**src/rtl/booth2_pp_accumulator.sv**
```systemverilog
// Purpose: sums the 8 raw Booth-2 partial products of a 16x16 signed multiply, one per clock, into a 32-bit product.
// Latency: out_valid rises 8 cycles after the accept edge; one operation per 10 cycles at best.
// Backpressure: in_ready only in IDLE; product is held with out_valid until out_ready completes the handshake.
module booth2_pp_accumulator #(
    parameter int PP_W   = 18,
    parameter int PROD_W = 32,
    parameter int NUM_PP = 8
) (
    input  logic              sys_clk,
    input  logic              sys_rst_n,
    input  logic              in_valid,
    output logic              in_ready,
    input  logic [PP_W-1:0]   pp1,
    input  logic [PP_W-1:0]   pp2,
    input  logic [PP_W-1:0]   pp3,
    input  logic [PP_W-1:0]   pp4,
    input  logic [PP_W-1:0]   pp5,
    input  logic [PP_W-1:0]   pp6,
    input  logic [PP_W-1:0]   pp7,
    input  logic [PP_W-1:0]   pp8,
    output logic              out_valid,
    input  logic              out_ready,
    output logic [PROD_W-1:0] product,
    output logic              busy
);

    localparam int CNT_W = $clog2(NUM_PP);

    typedef enum logic [1:0] {
        IDLE = 2'd0,
        ACC  = 2'd1,
        DONE = 2'd2
    } state_t;

    state_t                       state;
    logic [NUM_PP-1:0][PP_W-1:0]  bank;
    logic [CNT_W-1:0]             cnt;
    logic [PROD_W-1:0]            acc;

    logic [PP_W-1:0]              pp_sel;
    logic [PROD_W-1:0]            pp_ext;
    logic [CNT_W:0]               shamt;
    logic [PROD_W-1:0]            term;
    logic [PROD_W-1:0]            sum;

    assign in_ready = (state == IDLE);
    assign busy     = (state == ACC);

    // Weight the current partial product: sign-extend from bit 17, shift by 2*cnt, add to the running sum (mod 2^32).
    always_comb begin
        pp_sel = bank[cnt];
        pp_ext = {{(PROD_W-PP_W){pp_sel[PP_W-1]}}, pp_sel};
        shamt  = {cnt, 1'b0};
        term   = pp_ext << shamt;
        sum    = acc + term;
    end

    // Control FSM with datapath: capture bank on accept, accumulate for NUM_PP cycles, hold result until taken.
    always_ff @(posedge sys_clk or negedge sys_rst_n) begin
        if (!sys_rst_n) begin
            state     <= IDLE;
            bank      <= '0;
            cnt       <= '0;
            acc       <= '0;
            product   <= '0;
            out_valid <= 1'b0;
        end else begin
            case (state)
                IDLE: begin
                    if (in_valid) begin
                        bank  <= {pp8, pp7, pp6, pp5, pp4, pp3, pp2, pp1};
                        acc   <= '0;
                        cnt   <= '0;
                        state <= ACC;
                    end
                end
                ACC: begin
                    acc <= sum;
                    cnt <= cnt + CNT_W'(1);
                    if (cnt == CNT_W'(NUM_PP-1)) begin
                        product   <= sum;
                        out_valid <= 1'b1;
                        state     <= DONE;
                    end
                end
                DONE: begin
                    if (out_ready) begin
                        out_valid <= 1'b0;
                        state     <= IDLE;
                    end
                end
                default: begin
                    out_valid <= 1'b0;
                    state     <= IDLE;
                end
            endcase
        end
    end

endmodule

```
**config.mk**
```make
export PLATFORM = ihp-sg13g2
export DESIGN_NAME = booth2_pp_accumulator
export DESIGN_NICKNAME = d
export VERILOG_FILES = /design/src/rtl/booth2_pp_accumulator.sv
export SDC_FILE = /design/constraint.sdc
export NUM_CORES = 1
export LEC_CHECK = 0
export ABC_CLOCK_PERIOD_IN_PS = 7300
export BUFFER_PORTS_ARGS = -buffer_cell sg13g2_buf_2
export CORE_UTILIZATION = 35
export CTS_CLUSTER_SIZE = 7
export DETAILED_ROUTE_END_ITERATION = 8
export PLACE_DENSITY = 0.52
export RECOVER_POWER = 50
export SLEW_MARGIN = 20
export SYNTH_ARGS = -nofsm -noshare
export SYNTH_HDL_FRONTEND = slang
export SYNTH_SLANG_ARGS = --single-unit
```
**constraint.sdc**
```tcl
create_clock -name sys_clk -period 7.3 [get_ports sys_clk]
set_input_delay 0 -clock sys_clk [delete_from_list [all_inputs] [get_ports sys_clk]]
set_output_delay 0 -clock sys_clk [all_outputs]
set_load 0.01 [all_outputs]
```
**ihp-sg13g2_excerpts/config.mk**
```make
# Excerpt of ihp-sg13g2/config.mk
# The design's config.mk overrides what is set with ?=.
export DONT_USE_CELLS += \
sg13g2_lgcp_1 \
sg13g2_sighold \
sg13g2_slgcp_1 \
sg13g2_dfrbp_2
export MIN_ROUTING_LAYER    ?= Metal2
export MAX_ROUTING_LAYER    ?= Metal5
```
**ihp-sg13g2_excerpts/tech.lef**
```lef
# Excerpt of ihp-sg13g2/lef/sg13g2_tech.lef
LAYER Metal1
  TYPE ROUTING ;
  DIRECTION HORIZONTAL ;
  PITCH 0.42 ;
  WIDTH 0.16 ;
END Metal1
LAYER Metal2
  TYPE ROUTING ;
  DIRECTION VERTICAL ;
  PITCH 0.48 ;
  WIDTH 0.20 ;
END Metal2
LAYER Metal3
  TYPE ROUTING ;
  DIRECTION HORIZONTAL ;
  PITCH 0.42 ;
  WIDTH 0.20 ;
END Metal3
LAYER Metal4
  TYPE ROUTING ;
  DIRECTION VERTICAL ;
  PITCH 0.48 ;
  WIDTH 0.20 ;
END Metal4
LAYER Metal5
  TYPE ROUTING ;
  DIRECTION HORIZONTAL ;
  PITCH 0.42 ;
  WIDTH 0.20 ;
END Metal5
# Excerpt of ihp-sg13g2/lef/sg13g2_stdcell.lef
SITE CoreSite
  CLASS CORE ;
  SIZE 0.48 BY 3.78 ;
END CoreSite
```
**ihp-sg13g2_excerpts/setRC.tcl**
```tcl
# Excerpt of ihp-sg13g2/setRC.tcl
# Resistance in kohm and capacitance in pF, per um of wire. Final timing uses extracted values instead.
set_layer_rc -layer Metal2 -resistance 2.53519E-03 -capacitance 1.69121E-04
set_layer_rc -layer Metal3 -resistance 1.54329E-03 -capacitance 1.82832E-04
set_layer_rc -layer Metal4 -resistance 6.31424E-04 -capacitance 1.66454E-04
set_layer_rc -layer Metal5 -resistance 6.84051E-04 -capacitance 8.57431E-05
set_wire_rc -signal -resistance 2.07259E-03 -capacitance 1.73072E-04
set_wire_rc -clock -resistance 2.48603E-03 -capacitance 1.44812E-04
```
**ihp-sg13g2_excerpts/cells.lib**
```liberty
/* Excerpt of the cell library that the flow read, with its values unchanged. Cells: for some kinds
   of gate, the type with the most total area after synthesis of run 1. Some cells of the worst
   setup path after synthesis of run 1 are included. Some of that path's arcs have their delay
   table, with only the index points near the path's slews and loads. Of an arc's conditions, only
   those that set its delay on the path are kept. Other cells, attributes and tables are omitted. */
/* ihp-sg13g2/lib/sg13g2_stdcell_typ_1p20V_25C.lib */
library (sg13g2_stdcell_typ_1p20V_25C) {
  delay_model : table_lookup;
  capacitive_load_unit (1,pf);
  leakage_power_unit : "1pW";
  time_unit : "1ns";
  voltage_unit : "1V";
  input_threshold_pct_fall : 50;
  input_threshold_pct_rise : 50;
  nom_temperature : 25;
  nom_voltage : 1.2;
  output_threshold_pct_fall : 50;
  output_threshold_pct_rise : 50;
  slew_lower_threshold_pct_fall : 20;
  slew_lower_threshold_pct_rise : 20;
  slew_upper_threshold_pct_fall : 80;
  slew_upper_threshold_pct_rise : 80;
  operating_conditions (sg13g2_stdcell_typ_1p20V_25C) {
    process : 1;
    temperature : 25;
    voltage : 1.2;
  }
  lu_table_template (TIMING_DELAY_7x7ds1) {
    variable_1 : input_net_transition;
    variable_2 : total_output_net_capacitance;
  }
  cell (sg13g2_a21o_1) {
    area : 12.7008;
    pin (X) {
      direction : "output";
      function : "((A1*A2)+B1)";
      timing () {
        related_pin : "B1";
        timing_sense : positive_unate;
        timing_type : combinational;
        when : "(A1 * !A2)";
        cell_fall (TIMING_DELAY_7x7ds1) {
          index_1 ("0.0186, 0.0966");
          index_2 ("0.001, 0.0234");
          values ( \
            "0.0901402, 0.154753", \
            "0.12255, 0.187535" \
          );
        }
      }
    }
    pin (A1) {
      direction : "input";
      capacitance : 0.00271758;
    }
    pin (A2) {
      direction : "input";
      capacitance : 0.00280734;
    }
    pin (B1) {
      direction : "input";
      capacitance : 0.00263163;
    }
  }
  cell (sg13g2_buf_8) {
    area : 23.5872;
    pin (X) {
      direction : "output";
      function : "A";
      timing () {
        related_pin : "A";
        timing_sense : positive_unate;
        timing_type : combinational;
        cell_rise (TIMING_DELAY_7x7ds1) {
          index_1 ("0.0186, 0.0966, 0.174");
          index_2 ("0.001, 0.1872");
          values ( \
            "0.0558704, 0.128711", \
            "0.0936785, 0.167695", \
            "0.118276, 0.194256" \
          );
        }
      }
    }
    pin (A) {
      direction : "input";
      capacitance : 0.00856578;
    }
  }
  cell (sg13g2_dfrbpq_1) {
    area : 48.9888;
    cell_leakage_power : 510.516;
    pin (Q) {
      direction : "output";
      function : "IQ";
      timing () {
        related_pin : "CLK";
        timing_sense : non_unate;
        timing_type : rising_edge;
        cell_rise (TIMING_DELAY_7x7ds1) {
          index_1 ("0.0186, 0.0966");
          index_2 ("0.001, 0.0234");
          values ( \
            "0.156312, 0.221556", \
            "0.193883, 0.259702" \
          );
        }
      }
    }
    pin (CLK) {
      direction : "input";
      capacitance : 0.00276968;
    }
    pin (D) {
      direction : "input";
      capacitance : 0.00141962;
    }
    pin (RESET_B) {
      direction : "input";
      capacitance : 0.00508666;
    }
    ff (IQ,IQN) {
      clear : "RESET_B'";
      clocked_on : "CLK";
      next_state : "D";
    }
  }
  cell (sg13g2_mux2_1) {
    area : 18.144;
    cell_leakage_power : 246.339;
    pin (X) {
      direction : "output";
      function : "(!S*A0)+(S*A1)";
    }
    pin (A0) {
      direction : "input";
      capacitance : 0.00278055;
    }
    pin (A1) {
      direction : "input";
      capacitance : 0.00288461;
    }
    pin (S) {
      direction : "input";
      capacitance : 0.00505031;
    }
  }
  cell (sg13g2_mux4_1) {
    area : 38.1024;
    pin (X) {
      direction : "output";
      function : "(A0*(!S0*!S1))+(A1*(S0*!S1))+(A2*(!S0*S1))+(A3*(S0*S1))";
      timing () {
        related_pin : "A0";
        timing_sense : positive_unate;
        timing_type : combinational;
        cell_fall (TIMING_DELAY_7x7ds1) {
          index_1 ("0.0186, 0.0966");
          index_2 ("0.001, 0.0234, 0.039");
          values ( \
            "0.160107, 0.239196, 0.27888", \
            "0.191998, 0.271473, 0.310727" \
          );
        }
      }
    }
    pin (A0) {
      direction : "input";
      capacitance : 0.0027824;
    }
    pin (A1) {
      direction : "input";
      capacitance : 0.00275974;
    }
    pin (A2) {
      direction : "input";
      capacitance : 0.00278105;
    }
    pin (A3) {
      direction : "input";
      capacitance : 0.00284281;
    }
    pin (S0) {
      direction : "input";
      capacitance : 0.00824878;
    }
    pin (S1) {
      direction : "input";
      capacitance : 0.00501805;
    }
  }
  cell (sg13g2_nand2_1) {
    area : 7.2576;
    cell_leakage_power : 81.2456;
    pin (Y) {
      direction : "output";
      function : "!(A*B)";
    }
    pin (A) {
      direction : "input";
      capacitance : 0.00288593;
    }
    pin (B) {
      direction : "input";
      capacitance : 0.00297812;
    }
  }
  cell (sg13g2_nor2_2) {
    area : 10.8864;
    pin (Y) {
      direction : "output";
      function : "!(A+B)";
      timing () {
        related_pin : "A";
        timing_sense : negative_unate;
        timing_type : combinational;
        cell_rise (TIMING_DELAY_7x7ds1) {
          index_1 ("0.0186, 0.0966, 0.174");
          index_2 ("0.001, 0.0234");
          values ( \
            "0.0393946, 0.106203", \
            "0.0627281, 0.136898", \
            "0.0745904, 0.16073" \
          );
        }
      }
    }
    pin (A) {
      direction : "input";
      capacitance : 0.00580332;
    }
    pin (B) {
      direction : "input";
      capacitance : 0.00560432;
    }
  }
  cell (sg13g2_o21ai_1) {
    area : 9.072;
    cell_leakage_power : 126.64;
    pin (Y) {
      direction : "output";
      function : "!((A1+A2)*B1)";
      timing () {
        related_pin : "A1";
        timing_sense : negative_unate;
        timing_type : combinational;
        cell_rise (TIMING_DELAY_7x7ds1) {
          index_1 ("0.0966, 0.174, 0.3294");
          index_2 ("0.001, 0.0234");
          values ( \
            "0.0953483, 0.256032", \
            "0.113884, 0.283765", \
            "0.14018, 0.334521" \
          );
        }
      }
    }
    pin (A1) {
      direction : "input";
      capacitance : 0.00337155;
    }
    pin (A2) {
      direction : "input";
      capacitance : 0.0033406;
    }
    pin (B1) {
      direction : "input";
      capacitance : 0.00320963;
    }
  }
}
```
### The excerpt's cells in the synthesized netlist of run 1

Cells by type
* dfrbpq_1: number 214, area of all instances 10483.6 um^2
* mux2_1: number 185, area of all instances 3356.6 um^2
* mux4_1: number 26, area of all instances 990.7 um^2
* o21ai_1: number 109, area of all instances 988.8 um^2
* nand2_1: number 113, area of all instances 820.1 um^2
* a21o_1: number 29, area of all instances 368.3 um^2
* buf_8: number 5, area of all instances 117.9 um^2
* nor2_2: number 2, area of all instances 21.8 um^2
* other types (27): number 448, area of all instances 4341.3 um^2
* total: number 1131, area of all instances 21489.2 um^2

### Cell delays on the worst setup path before layout of run 1

Ideal clock, no wire load.

* path kind: reg2reg
* clock arrival at the launching flip-flop: 0.0000 ns

Arcs
* dfrbpq_1: pins CLK to Q, edges rise to rise, input transition 0.0000 ns, fanout 1, load capacitance 0.0173 pF, arc delay 0.1948 ns
* buf_16: pins A to X, edges rise to rise, input transition 0.0798 ns, fanout 7, load capacitance 0.0564 pF, arc delay 0.0966 ns
* buf_8: pins A to X, edges rise to rise, input transition 0.0306 ns, fanout 10, load capacitance 0.0407 pF, arc delay 0.0772 ns
* buf_4: pins A to X, edges rise to rise, input transition 0.0340 ns, fanout 10, load capacitance 0.0546 pF, arc delay 0.1230 ns
* mux4_1: pins S0 to X, edges rise to fall, input transition 0.0703 ns, fanout 1, load capacitance 0.0028 pF, arc delay 0.2277 ns
* mux2_1: pins A1 to X, edges fall to fall, input transition 0.0381 ns, fanout 5, load capacitance 0.0141 pF, arc delay 0.1488 ns
* mux4_1: pins A0 to X, edges fall to fall, input transition 0.0667 ns, fanout 3, load capacitance 0.0109 pF, arc delay 0.2150 ns
* a21oi_2: pins A2 to Y, edges fall to rise, input transition 0.0628 ns, fanout 4, load capacitance 0.0166 pF, arc delay 0.1136 ns
* nand2b_1: pins A_N to Y, edges rise to rise, input transition 0.0980 ns, fanout 2, load capacitance 0.0061 pF, arc delay 0.1008 ns
* nand2_1: pins B to Y, edges rise to fall, input transition 0.0522 ns, fanout 1, load capacitance 0.0030 pF, arc delay 0.0545 ns
* a21oi_1: pins A2 to Y, edges fall to rise, input transition 0.0533 ns, fanout 2, load capacitance 0.0060 pF, arc delay 0.0974 ns
* nand3_1: pins C to Y, edges rise to fall, input transition 0.0801 ns, fanout 2, load capacitance 0.0054 pF, arc delay 0.1047 ns
* a21o_1: pins B1 to X, edges fall to fall, input transition 0.0832 ns, fanout 2, load capacitance 0.0059 pF, arc delay 0.1312 ns
* a22oi_1: pins A2 to Y, edges fall to rise, input transition 0.0367 ns, fanout 1, load capacitance 0.0027 pF, arc delay 0.0781 ns
* buf_2: pins A to X, edges rise to rise, input transition 0.0664 ns, fanout 5, load capacitance 0.0143 pF, arc delay 0.0996 ns
* nor3_1: pins A to Y, edges rise to fall, input transition 0.0426 ns, fanout 1, load capacitance 0.0026 pF, arc delay 0.0413 ns
* or4_1: pins A to X, edges fall to fall, input transition 0.0502 ns, fanout 3, load capacitance 0.0120 pF, arc delay 0.2395 ns
* nor2_2: pins A to Y, edges fall to rise, input transition 0.0707 ns, fanout 3, load capacitance 0.0116 pF, arc delay 0.0888 ns
* a221oi_1: pins A2 to Y, edges rise to fall, input transition 0.0744 ns, fanout 4, load capacitance 0.0124 pF, arc delay 0.1317 ns
* o21ai_1: pins A1 to Y, edges fall to rise, input transition 0.1221 ns, fanout 1, load capacitance 0.0051 pF, arc delay 0.1314 ns
* mux2_1: pins S to X, edges rise to fall, input transition 0.0947 ns, fanout 1, load capacitance 0.0028 pF, arc delay 0.1766 ns
* nand3_1: pins A to Y, edges fall to rise, input transition 0.0354 ns, fanout 1, load capacitance 0.0014 pF, arc delay 0.0320 ns

* arrival time: 2.7044 ns
* required time: 7.1804 ns
* setup slack: 4.4759 ns

==> results.yml, run 1 <==
logic_synthesis:
  synth-compound-area-share_pct: 9.99
  synth_comb_area_leader: "multiplexers"
  synth_top_cell_area_share_pct: 48.8
  syn_inst: 1131
  synth_xor_area_share_pct: 3.85
  synth.cell_area_mm2: 0.0215
  muxShareOfSynthArea_pct: 20.3
  synth.distinct_cells: 35
  ys.flop_type: "dfrbpq_1"
  yosys_warnings: 1
  postSynthAreaPerCell_um2: 19.0
  synthTopCellsByArea: "dfrbpq_1 49%, mux2_1 16%, mux4_1 4.6%, o21ai_1 4.6%, nand2_1 3.8%"
  post-synth-top-area-cell: "dfrbpq_1"
  post_synth_and_or_nand_nor_area_fraction_pct: 12.4
  ys_seq_elements: 214
  synth-seq-area-share_pct: 48.8
  syn_nets: 1279
critical_path:
  end_kind: "register"
  worstSetupStartpointType: "register"
  crit_arrival_ps: 4050
  crit_required_ps: 7460
  crit_type: "reg -> reg"
  crit_fanout: 8
timing:
  slew_headroom_pct: 80.4
  fin_ws_ps: 3410
  max_freq_mhz: 257
  fin_crit_sh_pct: 53.3
  hold_viol_final: 0
  fin_tns_setup_ps: 0
  worst_pin_slew_ps: 492
  clock_skew_ps: 14.5
  rsz0062_at_grt: "no"
  setup_viol: 0
  min_period_ps: 3890
  drv_fanout: 0
  drv_slew: 0
route:
  top_layer: "Metal5"
  wirelength_um: 49900
  ant_nets: 0
  dr_total_vias: 9432
  drt_iter0_drc: 457
  wl_per_cell_um: 32.7
  wl_metal3_um: 23500
  wl_metal4_um: 992
  drt-pass1-iter-count: 4
  metal2_length_um: 25400
  viasPerCell: 6.17
  drc_errors: 0
global_routing:
  grt_pass1_vias: 10200
  grt.total_usage_pct: 8.06
  grt_max_degree: 9
  grt-ovfl-total: 0
  antenna_found_initial: 0
  grt_pass1_wl_um: 74400
floorplanning:
  dieHeight_um: 283
  coreArea_mm2: 0.0607
  initial_core_util_pct: 35.4
  die_x_um: 283
  tapCellCount: 0
  rows: 65
  io_pins: 183
  die-area_mm2: 0.0800
placed_design:
  portBuffers: 182
  place_congestion: 0.543
  dp_cells: 1340
  place_ws_ps: 3440
  hpwl_um: 38700
cts:
  cts_hold_buf: 146
  insertion_delay_ps: 300
  cts_sinks: 214
  post_cts.repair.setup_buffers: 0
  cts_made_buffers: 40
  cts_tree: "done"
  cts_max_level: 3
  clockBufferDepth: 3
  cts_root_buffer: "buf_8"
  ctsResizeCount: 0
  clkTransAtPathRegs_ps: 30
cells_and_area:
  regArea_mm2: 0.0105
  stdcell_count: 1528
  syn2layout_area_growth_pct: 26.3
  fillCellCount: 3493
  multi_input_area_mm2: 0.0100
  layout-drive-gt1-share_pct: 13.0
  fin_nets: 1676
  antenna_cells: 0
  final_util_pct: 44.7
hold_path:
  hold_class: "in -> reg"
status:
  status: "finished, final reports clean"
job:
  drv_cap: 0
critical path, stage by stage (launching register included):
cell      delay (ps)
dfrbpq_1         210
buf_1            220
buf_1            200
buf_1            170
buf_1            310
mux4_1           370
a22oi_1          240
xnor2_1          180
nand2_1           80
or3_1            140
o21ai_1          270
a21o_1           210
a22oi_1          150
nor3_1           140
or4_1            160
nor2_2            70
a221oi_1         270
nor2_1           130
mux2_1           160
nand3_1           70
layout by cell type, fill, tap and decap left out, types with 25 or more instances in the layout:
cell,count
o21ai_1,109
buf_2,147
dlygate4sd3_1,146
mux4_1,26
buf_16,32
dfrbpq_1,214
nor2_1,55
buf_1,149
nor3_1,27
inv_1,30
and2_1,25
xnor2_1,45
a21oi_1,50
mux2_1,185
nand2_1,113
a21o_1,29
layout make-up:
cell class	count	share of cell area (%)
Inverter	30	0.602
Clock buffer	42	6.22
Multi-Input combinational cell	800	36.9
Sequential cell	214	38.6
Timing Repair Buffer	442	17.7
metrics by stage:
stage | hold slack (ps) | area, um2
floorplan | 97.0 | 21500
detailed placement | 193 | 23100
global route | 99.0 | 27100
global placement | 192 | 23100
finish | 88.3 | 27100
CTS | 87.9 | 27200
cell families after synthesis:
| family | after synthesis |
|---|---|
| xor+xnor | 57 |
| simple gates | 316 |
| flops | 214 |
| mux | 212 |
| buf+inv | 117 |
| compound gates | 215 |
final timing paths:
path / startpoint / endpoint / slack, ps / depth (start not counted)
setup reg to reg: cnt[2]$_DFFE_PN0P_ / acc[31]$_DFFE_PN0P_ / 3410 / 19
max in group asynchronous: sys_rst_n / acc[23]$_DFFE_PN0P_ / 5710 / 7
hold / removal: in_valid / state[0]$_DFFE_PN0P_ / 90 / 3
min in group asynchronous: sys_rst_n / bank[52]$_DFFE_PN0P_ / 370 / 2
hold reg to reg: product[5]$_DFFE_PN0P_ / product[5]$_DFFE_PN0P_ / 280 / 2
setup / recovery: cnt[2]$_DFFE_PN0P_ / acc[31]$_DFFE_PN0P_ / 3410 / 19
layer usage:
metal   up-vias  global-route usage, %
Metal3      121                   13.7
Metal2     4360                   18.8
Metal5        -                      0
Metal4        2                  0.253
Metal1     4949                      -
synth_stat cells, types with 15 or more instances:
master / n
inv_1: 30
nor3_1: 27
dfrbpq_1: 214
a21oi_1: 50
o21ai_1: 109
buf_1: 58
nor2_1: 55
mux4_1: 26
a21o_1: 29
nand2_1: 113
xnor2_1: 45
nand2b_1: 24
nand3_1: 24
a22oi_1: 15
and2_1: 25
buf_2: 15
mux2_1: 185
state kept, by name (all words and copies together) (netlist names):
register,flops
bank,144
acc,32
product,32
cnt,3
state,2
out_valid,1
Power of run 1 is left out: the tool's default activity adds up to more than one toggle a clock period on the data nets, which glitch-free logic cannot reach.
==> inputs of run 2 (changes only) <==
ABC_CLOCK_PERIOD_IN_PS = 4080   (was 7300)
clock period = 4.08 ns   (was 7.3 ns; I/O delays follow)
==> results.yml, run 2 (synthesis gave the netlist of run 1 again) <==
status:
  status: "finished, final reports clean"
cells_and_area:
  antenna_cells: 0
  mostFrequentLayoutCell: "dfrbpq_1"
  layout-drive-gt1-share_pct: 13.2
  reg_top3: "bank: 144 flops, acc: 32 flops, product: 32 flops"
  fillCellCount: 3527
  multi_input_area_mm2: 0.0100
  largest_register: "bank"
  regArea_mm2: 0.0105
  largest_reg_flops: 144
  syn2layout_area_growth_pct: 26.3
  fin_nets: 1676
  final_cell_mix: "214 x dfrbpq_1, 185 x mux2_1, 150 x buf_2"
floorplanning:
  coreArea_mm2: 0.0607
  die_x_um: 283
  io_pins: 183
  dieHeight_um: 283
  rows: 65
  tapCellCount: 0
  initial_core_util_pct: 35.4
  die-area_mm2: 0.0800
critical_path:
  end_kind: "register"
  worstSetupStartpointType: "register"
  reg2reg_from: "cnt[2]$_DFFE_PN0P_"
  path_cells: "buf_1, buf_1, buf_1, mux2_1, mux4_1, nand2b_1, a22oi_1, nor2b_1, a21o_1, a22oi_1, nand3_1, a21o_1, a22oi_1, nor3_1, or4_1, nor2_2, a221oi_1, o21ai_1, mux2_1, nand3_1"
  crit_arrival_ps: 3730
  worst-path-buf-inv: 3
  crit_type: "reg -> reg"
  path_delay_family: "compound AO/OA/AOI/OAI gates"
  crit_required_ps: 4240
  cpPeakStageDelay_ps: 250
  crit_fanout: 7
  cp_slowest_cell: "dfrbpq_1"
  critPathLaunch: "cnt[2]$_DFFE_PN0P_"
timing:
  setup_viol: 0
  drv_fanout: 0
  worst_pin_slew_ps: 504
  min_period_ps: 3570
  rsz0062_at_grt: "no"
  clock_skew_ps: 11.2
  drv_slew: 0
  hold_viol_final: 0
  slew_headroom_pct: 79.9
  max_freq_mhz: 280
  fin_crit_sh_pct: 87.5
  fin_tns_setup_ps: 0
cts:
  clockBufferDepth: 3
  clkTransAtPathRegs_ps: 30
  cts_max_level: 3
  insertion_delay_ps: 290
  cts_root_buffer: "buf_8"
  cts_tree: "done"
  cts_sinks: 214
  cts_made_buffers: 40
  ctsResizeCount: 0
global_routing:
  grt_pass1_wl_um: 74500
  grt.total_usage_pct: 8.03
  antenna_found_initial: 0
  grt_pass1_vias: 10300
  grt-ovfl-total: 0
  grt_max_degree: 9
placed_design:
  hpwl_um: 38300
  portBuffers: 182
  place_congestion: 0.546
route:
  wirelength_um: 49200
  top_layer: "Metal4"
  wl_metal3_um: 23900
  viasPerCell: 6.18
  drt_iter0_drc: 465
  drt-pass1-iter-count: 4
  dr_total_vias: 9448
  wl_metal4_um: 1110
  metal2_length_um: 24200
  wl_per_cell_um: 32.2
  ant_nets: 0
  drc_errors: 0
job:
  drv_cap: 0
hold_path:
  min-delay-start: "in_valid"
  hold_class: "in -> reg"
-- run 2: cell types whose count changed in the layout (fill, tap and decap cells not counted) --
cell / delta
buf_1: -3
buf_2: +3
-- run 2: worst paths after layout --
check	depth (start not counted)	slack, ps	end
max in group asynchronous	7	2470	product[15]$_DFFE_PN0P_
max	20	510	acc[31]$_DFFE_PN0P_
max reg2reg	20	510	acc[31]$_DFFE_PN0P_
min reg2reg	2	280	product[11]$_DFFE_PN0P_
min	3	7	state[0]$_DFFE_PN0P_
min in group asynchronous	2	400	bank[38]$_DFFE_PN0P_
-- run 2: metrics by stage --
stage / hold slack (ps) / setup WS (ps) / area (um2) / cells / util [%]
2_1_floorplan: 97.0 / 1260 / 21500 / 1131 / -
3_3_place_gp: 192 / 522 / 23100 / 1340 / 38.1
3_5_place_dp: 193 / 500 / 23100 / 1340 / 38.1
4_1_cts: 12.4 / 499 / 27200 / 1528 / 44.8
5_1_grt: 26.2 / 188 / 27100 / 1528 / 44.7
6_report: 7.23 / 509 / 27100 / 1528 / 44.7
-- run 2: final cells by class --
class	instances	share of cell area, %
Sequential cell	214	38.6
Inverter	30	0.602
Multi-Input combinational cell	800	36.9
Clock buffer	42	6.22
Timing Repair Buffer	442	17.7
-- run 2: routing by layer --
metal	global-route usage, %	vias to the layer above
Metal5	0	-
Metal4	0.0699	0
Metal3	14.1	141
Metal2	18.3	4360
Metal1	-	4947
-- run 2: timing repair --
item                                   in CTS  in global routing
setup buffers                               0                  0
hold buffers                              146                  0
endpoints found under the hold margin     149                  0
-- run 2: worst min-delay path: cells and delay by family --
family          cells  cell delay, ps
simple gates        1             120
compound gates      1              70
buf+inv             1              60
Power of run 2 is left out for the same reason.
